[config.mk]
export PLATFORM = ihp-sg13g2
export DESIGN_NAME = tristate_line_rx
export DESIGN_NICKNAME = d
export VERILOG_FILES = /design/src/rtl/tristate_bus_pkg.sv /design/src/rtl/rx_bit_timer.sv /design/src/rtl/tristate_line_rx.sv
export SDC_FILE = /design/constraint.sdc
export NUM_CORES = 1
export LEC_CHECK = 0
export BUFFER_PORTS_ARGS = -buffer_cell sg13g2_buf_2
export CAP_MARGIN = 20
export CORE_MARGIN = 20
export CORE_UTILIZATION = 45
export CTS_CLUSTER_SIZE = 6
export DETAILED_ROUTE_END_ITERATION = 16
export GPL_TIMING_DRIVEN = 0
export PLACE_DENSITY = 0.65
export SETUP_SLACK_MARGIN = 0.02
export SKIP_LAST_GASP = 1
export SLEW_MARGIN = 20
export SYNTH_ARGS = -nofsm -noshare
export SYNTH_HDL_FRONTEND = slang
export SYNTH_SLANG_ARGS = --single-unit
[constraint.sdc]
create_clock -name clk -period 1.5 [get_ports clk]
set_input_delay 0.45 -clock clk [delete_from_list [all_inputs] [get_ports clk]]
set_output_delay 0.45 -clock clk [all_outputs]
set_load 0.02 [all_outputs]
[src/rtl/tristate_bus_pkg.sv]
// rtl/tristate_bus_pkg.sv - shared constants for the tristate line receiver and transmitter.
// Optional parity is selected by TRISTATE_RX_PARITY_EN in the users of this package.
package tristate_bus_pkg;

    localparam int DATA_W               = 8;
    localparam int DEFAULT_CLKS_PER_BIT = 16;

    localparam logic [2:0] IDLE      = 3'd0;
    localparam logic [2:0] START     = 3'd1;
    localparam logic [2:0] DATA      = 3'd2;
    localparam logic [2:0] PARITY    = 3'd3;
    localparam logic [2:0] STOP      = 3'd4;
    localparam logic [2:0] WAIT_HIGH = 3'd5;

    // Parity bit that makes the total count of ones across data+parity even.
    function automatic logic even_parity(input logic [DATA_W-1:0] d);
        return ^d;
    endfunction

endpackage

[src/rtl/rx_bit_timer.sv]
// rtl/rx_bit_timer.sv - per-bit cycle counter with clear, mid-bit and end-of-bit ticks.
module rx_bit_timer #(
    parameter int CLKS_PER_BIT = 16
) (
    input  logic clk,
    input  logic rst,
    input  logic clr,
    output logic half_tick,
    output logic full_tick
);

    localparam int TW = $clog2(CLKS_PER_BIT);
    localparam logic [TW-1:0] HALF = TW'(CLKS_PER_BIT / 2 - 1);
    localparam logic [TW-1:0] LAST = TW'(CLKS_PER_BIT - 1);
    localparam logic [TW-1:0] ONE  = TW'(1);

    logic [TW-1:0] count;

    always_ff @(posedge clk) begin
        if (rst || clr) begin
            count <= '0;
        end else if (count == LAST) begin
            count <= '0;
        end else begin
            count <= count + ONE;
        end
    end

    assign half_tick = (count == HALF);
    assign full_tick = (count == LAST);

endmodule

[src/rtl/tristate_line_rx.sv]
// rtl/tristate_line_rx.sv - single-wire pulled-up line receiver, 8N1 or 8E1 with TRISTATE_RX_PARITY_EN.
module tristate_line_rx
    import tristate_bus_pkg::*;
#(
    parameter int CLKS_PER_BIT = DEFAULT_CLKS_PER_BIT
) (
    input  logic              clk,
    input  logic              rst,
    input  logic              line_in,
    output logic [DATA_W-1:0] data_out,
    output logic              data_valid,
    output logic              frame_err,
    output logic              parity_err
);

    logic              sync_ff;
    logic              line_s;
    logic [2:0]        state;
    logic [2:0]        bit_cnt;
    logic [DATA_W-1:0] shift_reg;
    logic              timer_clr;
    logic              half_tick;
    logic              full_tick;
`ifdef TRISTATE_RX_PARITY_EN
    logic              par_bad;
`endif

    // Synchronizer resets to the idle (pulled-up) level so reset never looks like a start bit.
    always_ff @(posedge clk) begin
        if (rst) begin
            sync_ff <= 1'b1;
            line_s  <= 1'b1;
        end else begin
            sync_ff <= line_in;
            line_s  <= sync_ff;
        end
    end

    // Timer is re-phased at the falling edge and again at mid-start, so later full ticks land mid-bit.
    assign timer_clr = (state == IDLE) || ((state == START) && half_tick);

    rx_bit_timer #(
        .CLKS_PER_BIT(CLKS_PER_BIT)
    ) u_timer (
        .clk      (clk),
        .rst      (rst),
        .clr      (timer_clr),
        .half_tick(half_tick),
        .full_tick(full_tick)
    );

    always_ff @(posedge clk) begin
        if (rst) begin
            state      <= IDLE;
            bit_cnt    <= 3'd0;
            shift_reg  <= '0;
            data_out   <= '0;
            data_valid <= 1'b0;
            frame_err  <= 1'b0;
`ifdef TRISTATE_RX_PARITY_EN
            par_bad    <= 1'b0;
            parity_err <= 1'b0;
`endif
        end else begin
            data_valid <= 1'b0;
            frame_err  <= 1'b0;
`ifdef TRISTATE_RX_PARITY_EN
            parity_err <= 1'b0;
`endif
            case (state)
                IDLE: begin
                    if (!line_s) state <= START;
                end
                START: begin
                    bit_cnt <= 3'd0;
`ifdef TRISTATE_RX_PARITY_EN
                    par_bad <= 1'b0;
`endif
                    if (half_tick) state <= line_s ? IDLE : DATA;
                end
                DATA: begin
                    if (full_tick) begin
                        shift_reg <= {line_s, shift_reg[DATA_W-1:1]};
                        bit_cnt   <= bit_cnt + 3'd1;
                        if (bit_cnt == 3'(DATA_W - 1)) begin
`ifdef TRISTATE_RX_PARITY_EN
                            state <= PARITY;
`else
                            state <= STOP;
`endif
                        end
                    end
                end
`ifdef TRISTATE_RX_PARITY_EN
                PARITY: begin
                    if (full_tick) begin
                        par_bad <= (line_s != even_parity(shift_reg));
                        state   <= STOP;
                    end
                end
`endif
                STOP: begin
                    if (full_tick) begin
                        if (line_s) begin
`ifdef TRISTATE_RX_PARITY_EN
                            if (par_bad) begin
                                parity_err <= 1'b1;
                            end else begin
                                data_out   <= shift_reg;
                                data_valid <= 1'b1;
                            end
`else
                            data_out   <= shift_reg;
                            data_valid <= 1'b1;
`endif
                            state <= IDLE;
                        end else begin
                            frame_err <= 1'b1;
                            state     <= WAIT_HIGH;
                        end
                    end
                end
                WAIT_HIGH: begin
                    if (line_s) state <= IDLE;
                end
                default: state <= IDLE;
            endcase
        end
    end

`ifndef TRISTATE_RX_PARITY_EN
    assign parity_err = 1'b0;
`endif

endmodule

; ---- After elaboration in Yosys (flattened, before gate mapping)
; Cells that the tools add are included.
[op_classes]
bitwise = 2
mux = 13
eq_ne = 13
n_addsub = 2
reduce_logical = 11
[ops]
columns = op, n
row1 = $mux 3, 8
row2 = $pmux 3 s5, 1
row3 = $ne 2x2->1 const B, 6
row4 = $eq 3x3->1 const B, 3
row5 = $pmux 3 s2, 1
row6 = $reduce_and 6->1, 1
row7 = $add 4x1->4 const B, 1
row8 = $eq 4x3->1 const B, 1
row9 = $eq 4x4->1 const B, 1
row10 = $reduce_and 2->1, 2
row11 = $add 3x1->3 const B, 1
row12 = $eq 3x1->1 const B, 1
row13 = $eq 3x2->1 const B, 1
row14 = $logic_not 3->1, 1
row15 = $reduce_and 3->1, 1
row16 = $reduce_or 3->1, 1
row17 = $logic_or 1x1->1, 2
row18 = $mux 1, 2
row19 = $mux 2, 1
row20 = $not 1->1, 2
row21 = $reduce_bool 2->1, 1
row22 = $reduce_or 2->1, 1
row23 = $logic_and 1x1->1, 1
[totals]
wordCells = 50
regBits = 30

; ---- Depth between registers and ports, before layout
; Gate-level depths: netlist of the first run.
[logic_depth]
word_depth = 5
mapped_depth = 5
ltp_nobuf = 4

; ---- Modules after synthesis
; From an unflattened synthesis of the first run, not the netlist that was laid out.
[hier_totals]
cells_unflattened = 153
area_unflattened_um2 = 2759.7
[by_module_without_submodules]
columns = mod, cells_per_inst, area_per_inst_um2, instances
row1 = tristate_line_rx, 136, 2433.1, 1
row2 = rx_bit_timer, 17, 326.6, 1

; ---- Least setup slack after synthesis of the first run
; Ideal clock, no wire load.
[synth_path]
path_kind = register to register
from = register u_timer.count[3]
to = register data_out[3]
path_buffers = 1
setup_slack_ns = 0.360
arrival_time_ns = 1.014
path_stages_with_launch = 6
synth_period_minus_slack_ns = 1.140
setup_time_ns = 0.126
t_required_ns = 1.374
path_cell_list = dfrbpq_1 > nand4_1 > nor4_2 > buf_8 > nand2b_1 > a21oi_1
[synth_via]
elab_chain_cells = 2
[synth_rtl]
columns = element, line
row1 = from (decl), rx_bit_timer.sv:17  ; logic [TW-1:0] count;
row2 = from (signal assigned), rx_bit_timer.sv:25  ; count <= count + ONE;
row3 = $eq 4x4->1, rx_bit_timer.sv:30  ; assign full_tick = (count == LAST);
row4 = $reduce_and 3->1 (no source line), n/a
row5 = to (signal assigned), tristate_line_rx.sv:113  ; data_out <= shift_reg;
row6 = to (decl), tristate_line_rx.sv:10  ; output logic [DATA_W-1:0] data_out,
; Every way passes these cells.
; A chain may end at the register's enable or synchronous reset.

; ---- Worst setup path after layout of the first run
[layout_path]
from = register u_timer.count[1]
to = register bit_cnt[1]
[layout_via]
elab_chain_cells = 3
[layout_rtl]
columns = element, line
row1 = $eq 4x4->1, rx_bit_timer.sv:30
row2 = $ne 2x2->1 (no source line), n/a
row3 = $reduce_and 2->1 (no source line), n/a
row4 = to (signal assigned), tristate_line_rx.sv:84  ; bit_cnt <= bit_cnt + 3'd1;
row5 = to (decl), tristate_line_rx.sv:19  ; logic [2:0] bit_cnt;
; Every way passes these cells.

==> reports/qor.yml, run 1 <==
status: "completed"
slowest_delay_ps: 230
rsz0062_at_grt: "false"
drt_pass1_iterations: 4
fin_crit_sh: 0.817
synth_xor_area_frac: 0.0175
power_density_nw_per_um2: 500
insertion_delay_ps: 220
maxCapViolCount: 0
max-slew-margin-rel: 0.928
rows: 18
via_per_inst: 5.32
worstSetupStartpoint: "u_timer.count[1]$_SDFF_PP0_"
cp.depth: 7
cts_tree: "built"
netlist_instances: 142
cp.arrival_ps: 1320
critPathTopFamily: "buffers and inverters"
antenna_found_initial: 0
crit_end: "bit_cnt[1]$_SDFFE_PP0P_"
tightest_slew_ps: 180
reg2regPathDepth: 7
min_from: "sync_ff$_SDFF_PP1_"
grt_first_pass_wirelength_mm: 6.46
synth_compound_area_frac: 0.0985
final_nets: 208
cp-start-kind: "flop"
fp.dieW_microns: 114
gp_congestion: 0.471
fin_util: 0.604
r2r_end: "bit_cnt[1]$_SDFFE_PP0P_"
drive_gt1_frac: 0.137
die_y_microns: 114
detail_route.wl_per_cell_microns: 18.8
power.leakage_nw: 136
hold_class: "reg -> reg"
cts_resized: 0
numCtsBuffers: 9
endpoint_kind: "flop"
yosysWarningCount: 1
ys_ff_latch: 30
p_total_w: 0.00152
yosysTopAreaCell: "dfrbpq_1"
fin_cells: 205
yosysMostFrequentCell: "dfrbpq_1"
synth_top_cells_by_area: "dfrbpq_1 59%, nand2_1 7.9%, a21oi_1 7.3%"
crit_required_ps: 1600
finalCriticalPeriod_ps: 1230
worst_path_max_delay_cell: "dfrbpq_1"
root_buffer: "buf_4"
hpwl_mm: 2.90
holdBufCountCts: 0
hold_viol: 0
num_tap_cells: 0
grt_pass1_vias: 1094
ant_nets: 0
drt_wl_total_mm: 3.86
place_inst: 188
ios: 14
synth_comb_area_leader: "simple AND/OR/NAND/NOR gates"
cts_max_path_buffers: 2
critPathBufInv: 3
syn_to_final_growth_pct: 22.2
grt_start_max_net_pins: 9
drc: 0
synth-simple-area-share: 0.252
crit_fanout: 8
hold-worst-slack_ps: 290
fanout_violations: 0
vias: 1090
finalSetupViolations: 0
clk_pin_slew_ps: 40
clock_skew_ps: 2.52
seq_area_frac_synth: 0.591
reg2reg_slack_ps: 270
drt_iter0_drc: 55
htreeDepth: 3
cts.sinks: 30
crit_type: "reg -> reg"
portBuffers: 12
r2r-start: "u_timer.count[1]$_SDFF_PP0_"
synth_common_cells: "30 x dfrbpq_1, 27 x nand2_1, 20 x a21oi_1, 10 x nand2b_1, 9 x nor2_1"
synth-main-ff-cell: "dfrbpq_1"
tns_ps: 0
grt_use_total: 0.0473
netlist.area_leader.share: 0.591
crit_path_cell_trace: "nand4_1, buf_2, buf_4, nor4_2, buf_1, nand2_2, mux2_1"
core_sq_um: 5030
avgSynthCellArea_sq_um: 17.5
fp.dieArea_sq_um: 13100
start_util: 0.495
synth_mux_area_frac: 0.00729
synth.distinct_cells: 25
diodes: 0
syn_area_sq_um: 2490
drv_slew: 0
fmax_mhz: 816
grt_remaining_overflow: 0
peakVddDrop_uv: 9820
-- how the worst min path moves through the flow --
stage                        end  slack [ps]  cells past startpoint
2_1_floorplan  line_s$_SDFF_PP1_         270                      1
3_3_place_gp   line_s$_SDFF_PP1_         270                      1
3_5_place_dp   line_s$_SDFF_PP1_         280                      1
4_1_cts        line_s$_SDFF_PP1_         290                      1
5_1_grt        line_s$_SDFF_PP1_         300                      1
6_report       line_s$_SDFF_PP1_         290                      1
-- routing by layer --
layer	track usage	routed length, microns
Metal2	0.124	2070
Metal3	0.0715	1670
Metal5	0	0
Metal4	0	123
-- cells in the final DEF (no fill, tap or decap) --
master	netlist	final
xor2_1	1	1
and4_1	2	2
nor3_1	3	3
inv_1	3	5
tielo	1	1
nor2b_1	1	1
mux2_1	1	1
buf_2	0	14
nor4_2	2	2
nand2_2	1	1
buf_1	4	12
nand4_1	2	2
xnor2_1	2	2
buf_8	1	1
nand2b_1	10	10
o21ai_1	7	7
nand2_1	27	27
nand3_1	6	6
and2_1	1	1
dfrbpq_1	30	30
tiehi	1	30
or2_1	4	4
nor4_1	2	2
a21oi_1	20	20
nor2_1	9	9
buf_4	0	10
nand3b_1	1	1
-- cell families after synthesis --
group	Yosys count
buf+inv	8
simple gates	71
compound gates	27
other cells	2
flops	30
xor+xnor	3
mux	1
-- cell type report --
type	instances	area (sq um)
Inverter	3	16.3
Clock inverter	2	10.9
Timing Repair Buffer	23	200
Clock buffer	9	131
Buffer	5	52.6
Multi-Input combinational cell	102	934
Fill cell	267	1990
Sequential cell	30	1470
Tie cell	31	225
-- what timing repair did --
action / in CTS / in global routing
pin swaps: 1 / 1
setup endpoints to repair: 6 / 6
setup buffers: 2 / 4
-- report_power, final --
| group | switching (W) | internal (W) |
|---|---|---|
| registers | 0.00000350 | 0.00108 |
| clock network | 0.000180 | 0.000222 |
| logic | 0.0000224 | 0.00000880 |
| total | 0.000206 | 0.00131 |
-- through the flow --
stage,setup slack (ps),area [sq um]
2_1_floorplan,360,2700
3_3_place_gp,104,2810
3_5_place_dp,-82.7,2840
4_1_cts,118,3000
5_1_grt,189,3040
6_report,274,3040
No activity file was read; power rests on OpenSTA's default activity.
==> run 2: changes to the inputs <==
--- a/config.mk
+++ b/config.mk
@@ -5,6 +5,7 @@
 export SDC_FILE = /design/constraint.sdc
 export NUM_CORES = 1
 export LEC_CHECK = 0
+export ABC_AREA = 1
 export BUFFER_PORTS_ARGS = -buffer_cell sg13g2_buf_2
 export CAP_MARGIN = 20
 export CORE_MARGIN = 20
@@ -12,7 +13,7 @@
 export CTS_CLUSTER_SIZE = 6
 export DETAILED_ROUTE_END_ITERATION = 16
 export GPL_TIMING_DRIVEN = 0
-export PLACE_DENSITY = 0.65
+export PLACE_DENSITY = 0.68
 export SETUP_SLACK_MARGIN = 0.02
 export SKIP_LAST_GASP = 1
 export SLEW_MARGIN = 20
==> constraint.sdc (replaced) <==
create_clock -name clk -period 1.03 [get_ports clk]
set_input_delay 0.309 -clock clk [delete_from_list [all_inputs] [get_ports clk]]
set_output_delay 0.309 -clock clk [all_outputs]
set_load 0.02 [all_outputs]
==> reports/qor.yml, run 2 <==
min_to: "sync_ff$_SDFF_PP1_"
yosysMostFrequentCell: "dfrbpq_1"
fp.dieW_microns: 115
synth_mux_area_frac: 0
cp.arrival_ps: 1080
hold_viol: 0
netlist.area_leader.share: 0.581
synth_comb_area_leader: "simple AND/OR/NAND/NOR gates"
design_area_sq_um: 3290
netlist_instances: 155
gp_congestion: 0.473
insertion_delay_ps: 220
r2r-start: "u_timer.count[0]$_SDFF_PP0_"
core_sq_um: 5340
num_tap_cells: 0
synth_compound_area_frac: 0.162
final_nets: 230
cts_max_path_buffers: 2
power_density_nw_per_um2: 882
max-slew-margin-rel: 0.914
endpoint_kind: "flop"
diodes: 0
via_per_inst: 5.21
wl_metal4_microns: 72
status: "completed"
drt-metal2-wl_mm: 2.29
ant_nets: 0
detail_route.wl_per_cell_microns: 18.4
numCtsBuffers: 9
antenna_found_initial: 0
yosysWarningCount: 1
fin_crit_sh: 0.962
crit_fanout: 3
layout_commonest_cell: "tiehi"
grt_first_pass_wirelength_mm: 6.88
vias: 1182
grt_remaining_overflow: 0
p_total_w: 0.00291
tightest_slew_ps: 215
die_y_microns: 115
synth_xor_area_frac: 0
slowest_delay_ps: 200
drt_iter0_drc: 76
cts_tree: "built"
place_area_sq_um: 2880
holdBufCountCts: 0
reg2reg_slack_ps: 40
post-place-ws_ps: -160
crit_type: "reg -> reg"
syn_area_sq_um: 2530
fanout_violations: 0
hold_class: "in -> reg"
hold_depth: 2
drv_slew: 0
peakVddDrop_uv: 12200
clk_pin_slew_ps: 40
drc: 0
nFillCells: 294
synth-main-ff-cell: "dfrbpq_1"
grt_pass1_vias: 1166
seq_area_frac_synth: 0.581
synth-simple-area-share: 0.172
avgSynthCellArea_sq_um: 16.3
portBuffers: 12
htreeDepth: 3
cts.sinks: 30
synth_common_cells: "30 x dfrbpq_1, 24 x a21oi_1, 20 x o21ai_1, 19 x inv_1, 14 x nand2_1"
r2r_end: "shift_reg[3]$_SDFFE_PP0P_"
drt_wl_total_mm: 4.17
power.leakage_nw: 142
synth_top_cells_by_area: "dfrbpq_1 58%, a21oi_1 8.6%, o21ai_1 7.2%"
clock_skew_ps: 5.08
crit_path_cell_trace: "nand2_2, nor3_2, buf_1, nand2_2, buf_8, buf_1, o21ai_1, a21oi_1"
ys_ff_latch: 30
ios: 14
hpwl_mm: 2.89
drive_gt1_frac: 0.225
tns_ps: 0
final_cell_mix: "30 x tiehi, 27 x dfrbpq_1, 21 x a21oi_1, 20 x inv_1, 20 x o21ai_1"
wl_metal3_mm: 1.80
fin_ws_ps: 39.3
cp-start-kind: "flop"
rows: 19
start_util: 0.473
finalSetupViolations: 0
fmax_mhz: 1010
reg2regPathDepth: 8
min_from: "line_in"
finalCriticalPeriod_ps: 991
rsz0062_at_grt: "true"
maxCapViolCount: 0
drt_pass1_iterations: 4
yosysTopAreaCell: "dfrbpq_1"
crit_required_ps: 1120
synth.distinct_cells: 22
worst_path_max_delay_cell: "dfrbpq_2"
grt_use_total: 0.0489
syn_to_final_growth_pct: 30.3
fp.dieArea_sq_um: 13200
root_buffer: "buf_4"
grt_start_max_net_pins: 9
run 2: cell types whose count changed in the layout (fill, tap and decap cells not counted), sizes merged, moves of 3 or more:
cell / previous run / this run
o21ai: 7 / 20
nor2: 9 / 12
nand2b: 10 / 3
nor2b: 1 / 4
nor4: 4 / 0
inv: 5 / 24
buf: 37 / 47
nor3: 3 / 7
nand2: 28 / 16
or2: 4 / 0
a21oi: 20 / 24
run 2: logic make-up after synthesis:
logic type,count (synthesis)
AO/OA/AOI/OAI,45
buffers and inverters,28
flip-flops,30
other,2
AND/OR/NAND/NOR,50
run 2: worst max-delay path by stage:
| stage | to | start |
|---|---|---|
| CTS | data_out[4]$_SDFFE_PP0P_ | u_timer.count[2]$_SDFF_PP0_ |
| floorplan | data_out[4]$_SDFFE_PP0P_ | u_timer.count[0]$_SDFF_PP0_ |
| global placement | data_out[4]$_SDFFE_PP0P_ | u_timer.count[0]$_SDFF_PP0_ |
| global route | data_out[4]$_SDFFE_PP0P_ | u_timer.count[0]$_SDFF_PP0_ |
| finish | shift_reg[3]$_SDFFE_PP0P_ | u_timer.count[0]$_SDFF_PP0_ |
| detailed placement | data_out[4]$_SDFFE_PP0P_ | u_timer.count[0]$_SDFF_PP0_ |
run 2: layout make-up:
class,instances,area (sq um),area share
Buffer,6,83.5,0.0253
Tie cell,31,225,0.0683
Clock inverter,2,10.9,0.00331
Clock buffer,9,131,0.0397
Timing Repair Buffer,32,350,0.106
Multi-Input combinational cell,95,887,0.269
Sequential cell,30,1480,0.448
Inverter,22,131,0.0397
run 2: what timing repair did:
action | CTS | global route
gates resized for setup | 6 | 20
pin swaps | 5 | 10
setup buffers | 9 | 6
gates cloned | 0 | 0
setup endpoints to repair | 20 | 23
run 2: where the power goes:
part           switching (W)  internal (W)  total (W)
Clock               0.000272      0.000324   0.000596
Combinational       0.000333      0.000243   0.000575
Sequential         0.0000561       0.00168    0.00173
Total               0.000661       0.00224    0.00291
run 2: critical path, delay by kind of cell (launching register included):
family / cells / cell delay, ps
DFF: 1 / 200
and+or+nand+nor: 3 / 270
AOI/OAI and AO/OA: 2 / 120
buffers and inverters: 3 / 280
run 2: per-stage QoR:
stage | hold slack [ps] | utilization | cells
finish | 250 | 0.616 | 227
global route | 236 | 0.616 | 227
CTS | 242 | 0.582 | 221
detailed placement | 271 | 0.540 | 201
global placement | 255 | 0.533 | 196
floorplan | 253 | - | 184
run 2: routing by layer:
layer   share of wire  vias to the layer above  global-route usage
Metal5              0                        -                   0
Metal4          0.017                        0                   0
Metal3           0.43                       15              0.0730
Metal2           0.55                      523               0.130
Metal1              -                      644                   -
